File: config.mk
export PLATFORM = ihp-sg13g2
export DESIGN_NAME = regfile_nr1w_clr
export DESIGN_NICKNAME = d
export VERILOG_FILES = /design/src/rtl/regfile_nr1w_clr.sv
export SDC_FILE = /design/constraint.sdc
export NUM_CORES = 1
export LEC_CHECK = 0
export ABC_AREA = 1
export BUFFER_PORTS_ARGS = -buffer_cell sg13g2_buf_2
export CAP_MARGIN = 20
export CORE_MARGIN = 22
export CORE_UTILIZATION = 35
export CTS_CLUSTER_DIAMETER = 80
export DETAILED_ROUTE_END_ITERATION = 7
export PLACE_DENSITY = 0.46
export RECOVER_POWER = 100
export REMOVE_ABC_BUFFERS = 1
export SYNTH_ARGS = -nofsm -noshare
export SYNTH_HDL_FRONTEND = slang
export SYNTH_SLANG_ARGS = --single-unit
File: constraint.sdc
create_clock -name clk -period 4.13 [get_ports clk]
set_input_delay 0.2065 -clock clk [delete_from_list [all_inputs] [get_ports clk]]
set_output_delay 0.2065 -clock clk [all_outputs]
set_load 0.05 [all_outputs]
File: src/rtl/regfile_nr1w_clr.sv
// Parametrised N-read / 1-write register file with registered, valid-qualified reads
// and a hardware clear sequencer that initialises every entry after reset or on request.
module regfile_nr1w_clr #(
    parameter int               WIDTH    = 32,
    parameter int               DEPTH    = 32,
    parameter int               NRD      = 2,
    parameter bit               BYPASS   = 1'b1,
    parameter logic [WIDTH-1:0] INIT_VAL = '0,
    localparam int              AW       = $clog2(DEPTH)
) (
    input  logic                 clk,
    input  logic                 rst_n,
    input  logic                 init_req,
    output logic                 busy,
    input  logic [NRD-1:0]       rd_en,
    input  logic [NRD*AW-1:0]    rd_addr,
    output logic [NRD*WIDTH-1:0] rd_dat,
    output logic [NRD-1:0]       rd_vld,
    input  logic                 wr_en,
    input  logic [AW-1:0]        wr_addr,
    input  logic [WIDTH-1:0]     wr_dat,
    output logic                 wr_drop
);

    typedef enum logic {
        ST_CLR = 1'b0,
        ST_RDY = 1'b1
    } state_t;

    localparam logic [AW:0]   DEPTH_W  = (AW+1)'(DEPTH);
    localparam logic [AW-1:0] LAST_IDX = AW'(DEPTH - 1);
    localparam logic [AW-1:0] ONE      = AW'(1);

    state_t               state_q, state_d;
    logic [AW-1:0]        cnt_q, cnt_d;
    logic                 busy_q, busy_d;
    logic                 wr_drop_q, wr_drop_d;
    logic [NRD-1:0]       rd_vld_q, rd_vld_d;
    logic [NRD*WIDTH-1:0] rd_dat_q, rd_dat_d;

    logic [WIDTH-1:0]     mem_q [DEPTH];
    logic                 mem_we_s;
    logic [AW-1:0]        mem_wa_s;
    logic [WIDTH-1:0]     mem_wd_s;

    // DEPTH need not be a power of two, so the top of the address space can be unmapped.
    function automatic logic in_range(input logic [AW-1:0] addr);
        return ({1'b0, addr} < DEPTH_W);
    endfunction

    // Sequencer: clear walk in ST_CLR, user writes in ST_RDY; selects the single array write.
    always_comb begin
        state_d   = state_q;
        cnt_d     = cnt_q;
        busy_d    = busy_q;
        wr_drop_d = 1'b0;
        mem_we_s  = 1'b0;
        mem_wa_s  = cnt_q;
        mem_wd_s  = INIT_VAL;
        case (state_q)
            ST_CLR: begin
                mem_we_s  = 1'b1;
                wr_drop_d = wr_en;
                if (cnt_q == LAST_IDX) begin
                    state_d = ST_RDY;
                    cnt_d   = '0;
                    busy_d  = 1'b0;
                end else begin
                    cnt_d  = cnt_q + ONE;
                    busy_d = 1'b1;
                end
            end
            ST_RDY: begin
                mem_we_s = wr_en & in_range(wr_addr);
                mem_wa_s = wr_addr;
                mem_wd_s = wr_dat;
                if (init_req) begin
                    state_d = ST_CLR;
                    cnt_d   = '0;
                    busy_d  = 1'b1;
                end else begin
                    busy_d = 1'b0;
                end
            end
            default: begin
                state_d = ST_CLR;
                cnt_d   = '0;
                busy_d  = 1'b1;
            end
        endcase
    end

    // Read ports: sample in ST_RDY only; data holds when a port is idle.
    always_comb begin
        logic [AW-1:0] ra;
        ra       = '0;
        rd_vld_d = '0;
        rd_dat_d = rd_dat_q;
        for (int p = 0; p < NRD; p++) begin
            ra = rd_addr[p*AW +: AW];
            if ((state_q == ST_RDY) && rd_en[p]) begin
                rd_vld_d[p] = 1'b1;
                if (!in_range(ra)) begin
                    rd_dat_d[p*WIDTH +: WIDTH] = '0;
                end else if (BYPASS && wr_en && (wr_addr == ra)) begin
                    rd_dat_d[p*WIDTH +: WIDTH] = wr_dat;
                end else begin
                    rd_dat_d[p*WIDTH +: WIDTH] = mem_q[ra];
                end
            end else begin
                rd_vld_d[p] = 1'b0;
            end
        end
    end

    // Control and output registers.
    always_ff @(posedge clk or negedge rst_n) begin
        if (!rst_n) begin
            state_q   <= ST_CLR;
            cnt_q     <= '0;
            busy_q    <= 1'b1;
            wr_drop_q <= 1'b0;
            rd_vld_q  <= '0;
            rd_dat_q  <= '0;
        end else begin
            state_q   <= state_d;
            cnt_q     <= cnt_d;
            busy_q    <= busy_d;
            wr_drop_q <= wr_drop_d;
            rd_vld_q  <= rd_vld_d;
            rd_dat_q  <= rd_dat_d;
        end
    end

    // Storage array; contents are established by the clear walk rather than by reset.
    always_ff @(posedge clk) begin
        if (mem_we_s) begin
            mem_q[mem_wa_s] <= mem_wd_s;
        end
    end

    assign busy    = busy_q;
    assign wr_drop = wr_drop_q;
    assign rd_vld  = rd_vld_q;
    assign rd_dat  = rd_dat_q;

endmodule

==> impl_results.md, run 1 <==
- Compound-cell area share of the yosys netlist: 10.9%
- Most used DFF post-synth: dfrbpq_1
- Final GP Congestion: 0.478
- Routed WL per cell: 35.0 µm
- Outcome: complete, but fails checks
- Simple-Gate Fraction of Synth Area: 33.0%
- Max-fanout violation count: 2
- Leakage: 13800 nW
- First-pass GRT wire length: 540000 µm
- Final setup fails: 0
- Commonest cells in the netlist: 3197 x nand2_1, 1382 x nand3_1, 1151 x o21ai_1
- Crit path max fanout: 8
- Period minus WS final: 3.31 ns
- Initial DRT Pass Iterations: 5
- Deepest clock path buffer count: 4
- Cell Area, Synth: 124000 µm²
- Die W: 639 µm
- Worst hold path type: in2reg
- Residual DRC: 0
- Ports: 121
- Startpoint Class: flip-flop
- Post-Route Skew: 0.00926 ns
- Worst Slack Setup Final: 0.823 ns
- Clock power frac: 26.0%
- Pwr dens: 328 nW/µm²
- Top delay family on crit path: buffers and inverters
- CP bufs+invs: 5
- Ys Warns: 1
- Slew Viols, Final: 0
- Failing checks: max-fanout violations
- Final hold vios: 0
- CTS Root Cell: buf_16
- Internal: 0.0324 W
- Seq/Total Area, Yosys: 43.4%
- CP max stage cell: nand2_1
- Most instantiated library cell after synthesis: nand2_1
- P_sw: 0.0133 W
- Crit path cell chain: buf_1 -> o21ai_1 -> buf_1 -> xnor2_1 -> nor3_1 -> nand2_1 -> buf_1 -> buf_1 -> buf_1 -> nor2_1 -> nor2_1 -> nand2_1 -> nand2_1
- RSZ-0062 raised after global routing: false
- Tcrit/Tclk final: 80.1%
- Sw Share: 29.1%
- Max incr delay on CP: 0.50 ns
- Sink Count: 1098
- Maxcap violations: 0
- Initial detailed-routing violation count: 3950
- Synth Area per Inst: 13.5 µm²
- Final HPWL DP: 294000 µm
- Dpl ws: 1.04 ns
- CTS tree: done
- FILL cells: 23.1k
- Worst Tran Pin Value: 0.873 ns
- Vias in the first global route: 63.9k
- Worst slew margin: 65.2%
- XOR/XNOR share of the synthesized area: 0.0937%
- Crit Path Class: reg2reg
- Vias post-DR: 65.8k
- GR Util All Layers: 11.8%
- IO buf count: 120
- GRT overflow: 0
- VDD IR max: 25.7 mV
- Post-synthesis mux area share: 0%
- Area grow syn2layout: 12.6%
- CP Capture Type: flip-flop
- Via density per instance: 6.00
- Synth Register Bits: 1098
- Num tapcells: 0
- Final WL: 384000 µm
- Cell row count: 157
- Antenna-violating nets left: 0
- Initial antenna violation count: 11
- Largest family of logic cells by synthesized area: simple AND/OR/NAND/NOR gates
- Fmax: 302 MHz
- Clock slew at the register clock pins of the worst setup and hold paths: 0.03 ns
- Reg power frac: 50.8%
- Dpl cells: 10.7k
- Core Footprint: 353000 µm²
- H-tree depth: 5
- Die H: 639 µm
- Syn Inst Count: 9167
- Share of the synthesized area in the top cell type: 43.4%
- Final std cells w/o fill: 11.0k
- Arrival @ worst endpoint: 3.63 ns
- Largest net degree at the start of global routing: 17
- Logic pwr share: 23.2%
- Final nets: 11.0k
- Largest cells by area after synthesis: dfrbpq_1 43%, nand2_1 19%, nand3_1 10%
- Worst skew pair latency: 0.45 ns
- Count of cell types in the netlist: 27
- Die area: 408000 µm²
- Critical Path RT: 4.45 ns
- Starting Density: 35.1%
- Post-CTS Setup Bufs: 0
- Cell taking the most area after synthesis: dfrbpq_1
- Share of layout cells above drive strength 1: 3.30%
- TritonCTS buffer count: 206
- Cell repeated most along the worst path: buf_1
==> logic make-up (layout without fill, tap and decap cells) <==
family / count (synthesis) / after routing
AND/OR/NAND/NOR: 5160 / 5160
AO/OA/AOI/OAI: 1482 / 1482
buffers and inverters: 1418 / 2187
flip-flops: 1098 / 1098
XOR/XNOR: 8 / 8
other: 1 / 1026
==> registers in the layout, indices dropped and copies added (netlist names) <==
signal and count:
mem_q 1024, rd_vld 2, cnt_q 5, state_q 1
busy 1, rd_dat 64, wr_drop 1
==> routing by layer <==
layer / part of all wire (%) / vias up / global-route usage, % / routed length [µm]
Metal1: - / 32900 / - / -
Metal3: 48 / 1987 / 20.7 / 184000
Metal2: 47 / 30900 / 26.7 / 182000
Metal4: 4.4 / 48 / 0.439 / 16900
Metal5: 0.16 / - / 0.0156 / 607
==> power groups by stage <==
stage	Clock, W	Sequential, W	Combinational [W]
CTS	0.0119	0.0233	0.0108
global route	0.0124	0.0237	0.0120
global placement	0	0.0233	0.0106
finish	0.0119	0.0233	0.0106
detailed placement	0	0.0234	0.0107
floorplan	0	0.0229	0.00649
==> worst reg2reg max path, delay by kind of cell, from the launching register on <==
family | cells | stage delay (ns)
flip-flops | 1 | 0.35
AO/OA/AOI/OAI | 1 | 0.24
AND/OR/NAND/NOR | 6 | 0.85
XOR/XNOR | 1 | 0.12
buffers and inverters | 5 | 1.66
==> final cells by class <==
| class | instances | area (µm²) | area share, % |
|---|---|---|---|
| diodes | 2 | 10.9 | 0.00781 |
| inverters | 575 | 3180 | 2.28 |
| flip-flops and latches | 1098 | 53800 | 38.6 |
| repair buffers | 1345 | 10200 | 7.32 |
| clock inverters | 35 | 250 | 0.180 |
| multi-input cells | 6650 | 54400 | 39.0 |
| tie cells | 1024 | 7430 | 5.33 |
| clock buffers | 232 | 10200 | 7.33 |
==> stage by stage <==
step / total power (W) / area [µm²] / hold WS (ns) / utilization (%) / TNS [ns]
after floorplan: 0.0294 / 119000 / 0.268 / - / -68.50
after detailed placement: 0.0341 / 129000 / 0.281 / 36.5 / 0
after global placement: 0.0339 / 129000 / 0.278 / 36.5 / 0
final: 0.0458 / 139000 / 0.211 / 39.5 / 0
after global routing: 0.0480 / 139000 / 0.0967 / 39.5 / 0
after CTS: 0.0460 / 140000 / 0.0113 / 39.6 / 0
==> layout by cell type (no fill, tap or decap), types with 5 or more instances in the layout <==
cell,synthesis,routed
inv_2,5,16
buf_2,214,66
tiehi,1,1024
inv_4,2,9
nand3_1,1382,1382
inv_1,567,584
nor2b_1,56,56
dlygate4sd3_1,0,34
nor3_1,9,16
xnor2_1,8,8
nand2_2,47,15
buf_1,167,1243
a21oi_2,19,19
and2_1,5,5
nand2b_1,212,212
dfrbpq_1,1098,1098
buf_8,248,14
nand2_1,3197,3229
nand3b_1,32,32
a21oi_1,310,310
o21ai_1,1151,1151
nor2_1,211,211
buf_16,9,218
==> repair_timing <==
item | 4_1_cts | 5_1_grt
resized for setup | 0 | 0
endpoints found under the hold margin | 131 | 0
hold buffers | 34 | 0
==> final timing paths <==
check | start | end | cells after the start | slack (ns)
max | state_q | rd_dat[60] | 13 | 0.82
min | wr_dat[26] | mem_q[25][26] | 3 | 0.21
max reg2reg | state_q | rd_dat[60] | 13 | 0.82
min reg2reg | mem_q[13][15] | mem_q[13][15] | 2 | 0.29
max in group asynchronous | rst_n | rd_dat[44] | 4 | 2.61
min in group asynchronous | rst_n | rd_dat[63] | 1 | 0.38
Power figures use the tool's default switching activity.
==> inputs of run 2 (changes only) <==
- clock period: 4.13 -> 3.25 ns (I/O delays scaled with it)
==> run 2 against run 1 <==
Effect of this change: the flow still finishes with violations (max-fanout violations); first-iteration DRC count up 3.4%; maximum frequency up 14%; worst hold slack better by 0.012 ns; die area unchanged; clock-buffer cell count down 11; worst setup slack worse by 0.47 ns; critical endpoint is now mem_q[13][12]; highest routed layer unchanged.
==> impl_results.md, run 2 (synthesized netlist as in run 1, its figures left out) <==
- Outcome: complete, but fails checks
- Failing checks: max-fanout violations
- Tcrit/Tclk final: 89.3%
- Worst slew margin: 68.9%
- Max incr delay on CP: 0.48 ns
- Area of the multi-input gates: 54400 µm²
- Final HPWL DP: 294000 µm
- Register with the most flip-flops: mem_q
- Die W: 639 µm
- Metal4 wire length: 17400 µm
- Ports: 121
- H-tree depth: 5
- Residual DRC: 0
- Critical Path RT: 3.55 ns
- Max reg flops: 1024
- Post-Route Skew: 0.0223 ns
- First-pass GRT wire length: 540000 µm
- Routed WL per cell: 35.1 µm
- Vias post-DR: 65.7k
- Sink Count: 1098
- Largest net degree at the start of global routing: 17
- Startpoint Class: flip-flop
- Pwr dens: 414 nW/µm²
- Die area: 408000 µm²
- CP Capture Type: flip-flop
- Crit path max fanout: 8
- Initial detailed-routing violation count: 4085
- Final setup fails: 0
- Clock slew at the register clock pins of the worst setup and hold paths: 0.03 ns
- Maxcap violations: 0
- Crit path cell chain: inv_1 -> o21ai_1 -> buf_1 -> inv_4 -> nor3_1 -> nand2_1 -> buf_1 -> buf_1 -> o21ai_1
- Cell repeated most along the worst path: buf_1
- Antenna-violating nets left: 0
- Worst hold path type: in2reg
- CTS Root Cell: buf_16
- Num tapcells: 0
- FILL cells: 23.1k
- Crit Path Class: reg2reg
- Leakage: 13800 nW
- Share of layout cells above drive strength 1: 3.83%
- Final Hold Slack: 0.223 ns
- CP max stage cell: nand2_1
- Dpl cells: 10.7k
- Area grow syn2layout: 12.9%
- Initial DRT Pass Iterations: 5
- Starting Density: 35.1%
- Reg2Reg Setup Slack: 0.35 ns
- Slew Viols, Final: 0
- Final GP Congestion: 0.472
- Via density per instance: 5.97
- Final WL: 386000 µm
- Period minus WS final: 2.90 ns
- Die H: 639 µm
- Initial antenna violation count: 7
- GRT overflow: 0
- Arrival @ worst endpoint: 3.20 ns
- Fmax: 345 MHz
- Top Metal Used: Metal5
- Most frequent cells in the layout: 3221 x nand2_1, 1382 x nand3_1, 1249 x buf_1
- Vias in the first global route: 63.4k
- Commonest non-fill, non-tap cell in the layout: nand2_1
- Metal2 wire length: 184000 µm
- Cell row count: 157
- WL Metal3: 184000 µm
- Core Footprint: 353000 µm²
- TritonCTS buffer count: 204
- IO buf count: 120
- Worst Tran Pin Value: 0.780 ns
- CTS tree: done
- Total power draw: 0.0579 W
- VDD IR max: 39.3 mV
- Sequential cell area: 53800 µm²
- Max-fanout violation count: 3
- Fin util: 39.6%
- Worst skew pair latency: 0.46 ns
- Post-CTS Setup Bufs: 0
- GR Util All Layers: 11.9%
- Final std cells w/o fill: 11.0k
- Deepest clock path buffer count: 4
- Final hold vios: 0
- Final nets: 11.0k
- RSZ-0062 raised after global routing: false
-- run 2: final timing paths --
check	from	endpoint	depth (start not counted)
setup reg to reg	state_q	mem_q[13][12]	9
max in group asynchronous	rst_n	rd_dat[57]	3
hold / removal	rd_addr[4]	rd_dat[12]	5
setup / recovery	state_q	mem_q[13][12]	9
min in group asynchronous	rst_n	rd_dat[47]	1
hold reg to reg	mem_q[8][15]	mem_q[8][15]	2
-- run 2: timing repair --
item | in CTS | in global routing
hold buffers | 33 | 0
endpoints found under the hold margin | 169 | 0
resized for setup | 0 | 0
-- run 2: area by class of cell --
cell class,count,share of cell area (%)
clock buffer,221,7.06
clock inverter,39,0.222
multi-input combinational,6650,38.9
timing repair buffer,1404,7.78
sequential,1098,38.4
tie,1024,5.31
antenna,9,0.0350
inverter,575,2.25
-- run 2: routing by layer --
layer	global-route usage (%)	vias up
Metal1	-	33000
Metal2	26.9	30700
Metal3	20.7	1973
Metal4	0.516	38
Metal5	0.0255	-
-- run 2: critical path, delay by kind of cell (launching register included) --
family	cells	cell delay [ns]
buf+inv	5	1.20
simple gates	2	0.70
compound gates	2	0.59
flops	1	0.24
-- run 2: where the power goes --
part           internal (W)  switching (W)  total (W)
registers            0.0267        0.00277     0.0295
clock network       0.00981        0.00494     0.0148
logic               0.00441        0.00920     0.0136
-- run 2: through the flow --
step	setup TNS, ns	worst slack (ns)	area (µm²)
6_report	0	0.349	140000
5_1_grt	0	0.168	140000
4_1_cts	0	0.366	140000
3_5_place_dp	0	0.348	130000
3_3_place_gp	0	0.359	130000
2_1_floorplan	-122.00	-2.00	119000
==> inputs of run 3 (changes only) <==
- CTS_BUF_LIST: default -> sg13g2_buf_8
==> run 3 against run 2 <==
Effect of this change: the run still ends with max-fanout violations unresolved; first-iteration DRC count increased by 5.7%; non-clock buffer count unchanged; critical path depth unchanged; register-to-register slack got worse by 0.02 ns; worst setup slack got worse by 0.023 ns; maximum frequency decreased by 0.78%; wire length about the same; cell area decreased by 3.4%; power decreased by 9.8%; clock skew decreased by 0.0085 ns; critical endpoint is now mem_q[14][0]; largest power group unchanged.
==> impl_results.md, run 3 (synthesized netlist as in run 1, its figures left out) <==
- Crit path cell chain: inv_1 -> o21ai_1 -> buf_1 -> inv_1 -> nor3_1 -> nand2_1 -> buf_1 -> buf_1 -> o21ai_1
- WL Metal3: 184000 µm
- Maxcap violations: 0
- Antenna Cells: 0
- Vias in the first global route: 63.4k
- Worst skew pair latency: 0.51 ns
- Die area: 408000 µm²
- Num tapcells: 0
- Deepest clock path buffer count: 4
- Max incr delay on CP: 0.47 ns
- Final hold vios: 0
- Hold Crit Endpoint: rd_dat[33]
- Fin util: 38.3%
- Crit Path Class: reg2reg
- Crit path from: state_q
- Tcrit/Tclk final: 90.0%
- First-pass GRT wire length: 540000 µm
- Dpl cells: 10.7k
- Most frequent cells in the layout: 3219 x nand2_1, 1382 x nand3_1, 1244 x buf_1
- Initial antenna violation count: 7
- Period minus WS final: 2.92 ns
- Max-fanout violation count: 1
- GR Util All Layers: 11.9%
- Final Hold Slack: 0.159 ns
- CP max stage cell: nand2_1
- Pwr dens: 386 nW/µm²
- Worst hold path type: in2reg
- H-tree depth: 5
- Starting Density: 35.1%
- Leakage: 13900 nW
- CTS resizes: 0
- RSZ-0062 raised after global routing: false
- Hold depth: 5
- Largest net degree at the start of global routing: 17
- Startpoint Class: flip-flop
- Failing checks: max-fanout violations
- Worst slew margin: 68.7%
- IO buf count: 120
- Worst flop-to-flop path endpoint: mem_q[14][0]
- Antenna-violating nets left: 0
- Worst Tran Pin Value: 0.784 ns
- Ports: 121
- Share of layout cells above drive strength 1: 3.89%
- Max reg flops: 1024
- Final HPWL DP: 294000 µm
- Die W: 639 µm
- Fmax: 342 MHz
- Critical Path RT: 3.61 ns
- Via density per instance: 5.97
- Arrival @ worst endpoint: 3.29 ns
- Post-Route Skew: 0.0138 ns
- Crit path max fanout: 8
- TritonCTS buffer count: 204
- Final WL: 386000 µm
- Reg2Reg Setup Slack: 0.33 ns
- Vias post-DR: 65.8k
- Core Footprint: 353000 µm²
- Area grow syn2layout: 9.09%
- Total power draw: 0.0522 W
- Metal2 wire length: 184000 µm
- Area of the multi-input gates: 54400 µm²
- Final nets: 11.0k
- Die H: 639 µm
- FILL cells: 23.5k
- Sink Count: 1098
- VDD IR max: 16.1 mV
- Slew Viols, Final: 0
- Final std cells w/o fill: 11.0k
- Register with the most flip-flops: mem_q
- Hold wc startpoint: rd_addr[8]
- Final GP Congestion: 0.472
- Top Metal Used: Metal5
- Commonest non-fill, non-tap cell in the layout: nand2_1
- Routed WL per cell: 35.1 µm
- Clock slew at the register clock pins of the worst setup and hold paths: 0.04 ns
- Outcome: complete, but fails checks
- Final setup fails: 0
- CP Capture Type: flip-flop
- GRT overflow: 0
- CTS tree: done
- R2r worst-path depth: 9
- CTS Root Cell: buf_8
- Cell row count: 157
- Sequential cell area: 53800 µm²
- R2r startpoint: state_q
- Initial detailed-routing violation count: 4319
- Cell repeated most along the worst path: buf_1
- Initial DRT Pass Iterations: 5
- Metal4 wire length: 17700 µm
- Residual DRC: 0
-- run 3: cell count changes in the layout (fill, tap and decap cells not counted), sizes merged --
cell and delta:
inv +5, buf -5, antennanp -9
-- run 3: where the power goes --
| part | internal, W | switching [W] |
|---|---|---|
| clock | 0.00500 | 0.00415 |
| sequential | 0.0267 | 0.00276 |
| combinational | 0.00442 | 0.00921 |
-- run 3: routing by layer --
layer   track usage (%)  vias to the layer above
Metal1                -                    33000
Metal2             26.9                    30800
Metal3             20.7                     1981
Metal4            0.519                       37
Metal5           0.0346                        -
-- run 3: cell type report --
type	count	area share, %
clock buffer	216	3.77
clock inverter	44	0.286
inverter	575	2.33
multi-input combinational	6650	40.3
sequential	1098	39.8
tie	1024	5.50
timing repair buffer	1404	8.07
-- run 3: how the worst max path moves through the flow --
stage / to / slack [ns]
global placement: rd_dat[26] / 0.36
finish: mem_q[14][0] / 0.33
CTS: rd_dat[26] / 0.35
global route: mem_q[31][0] / 0.15
floorplan: rd_dat[32] / -2.00
detailed placement: rd_dat[26] / 0.35
-- run 3: stage by stage --
stage,setup TNS (ns),instance area [µm²],worst slack [ns]
floorplan,-122.00,119000,-2.00
global placement,0,130000,0.359
detailed placement,0,130000,0.348
CTS,0,136000,0.348
global route,0,135000,0.151
finish,0,135000,0.326
-- run 3: timing repair --
item | CTS | global route
setup buffers | 0 | 0
hold buffers | 33 | 0
endpoints found under the hold margin | 177 | 0
-- run 3: critical path, delay by kind of cell, from the launching register on --
kind,cells,cell delay [ns]
flops,1,0.25
simple gates,2,0.72
compound gates,2,0.60
buf+inv,5,1.19
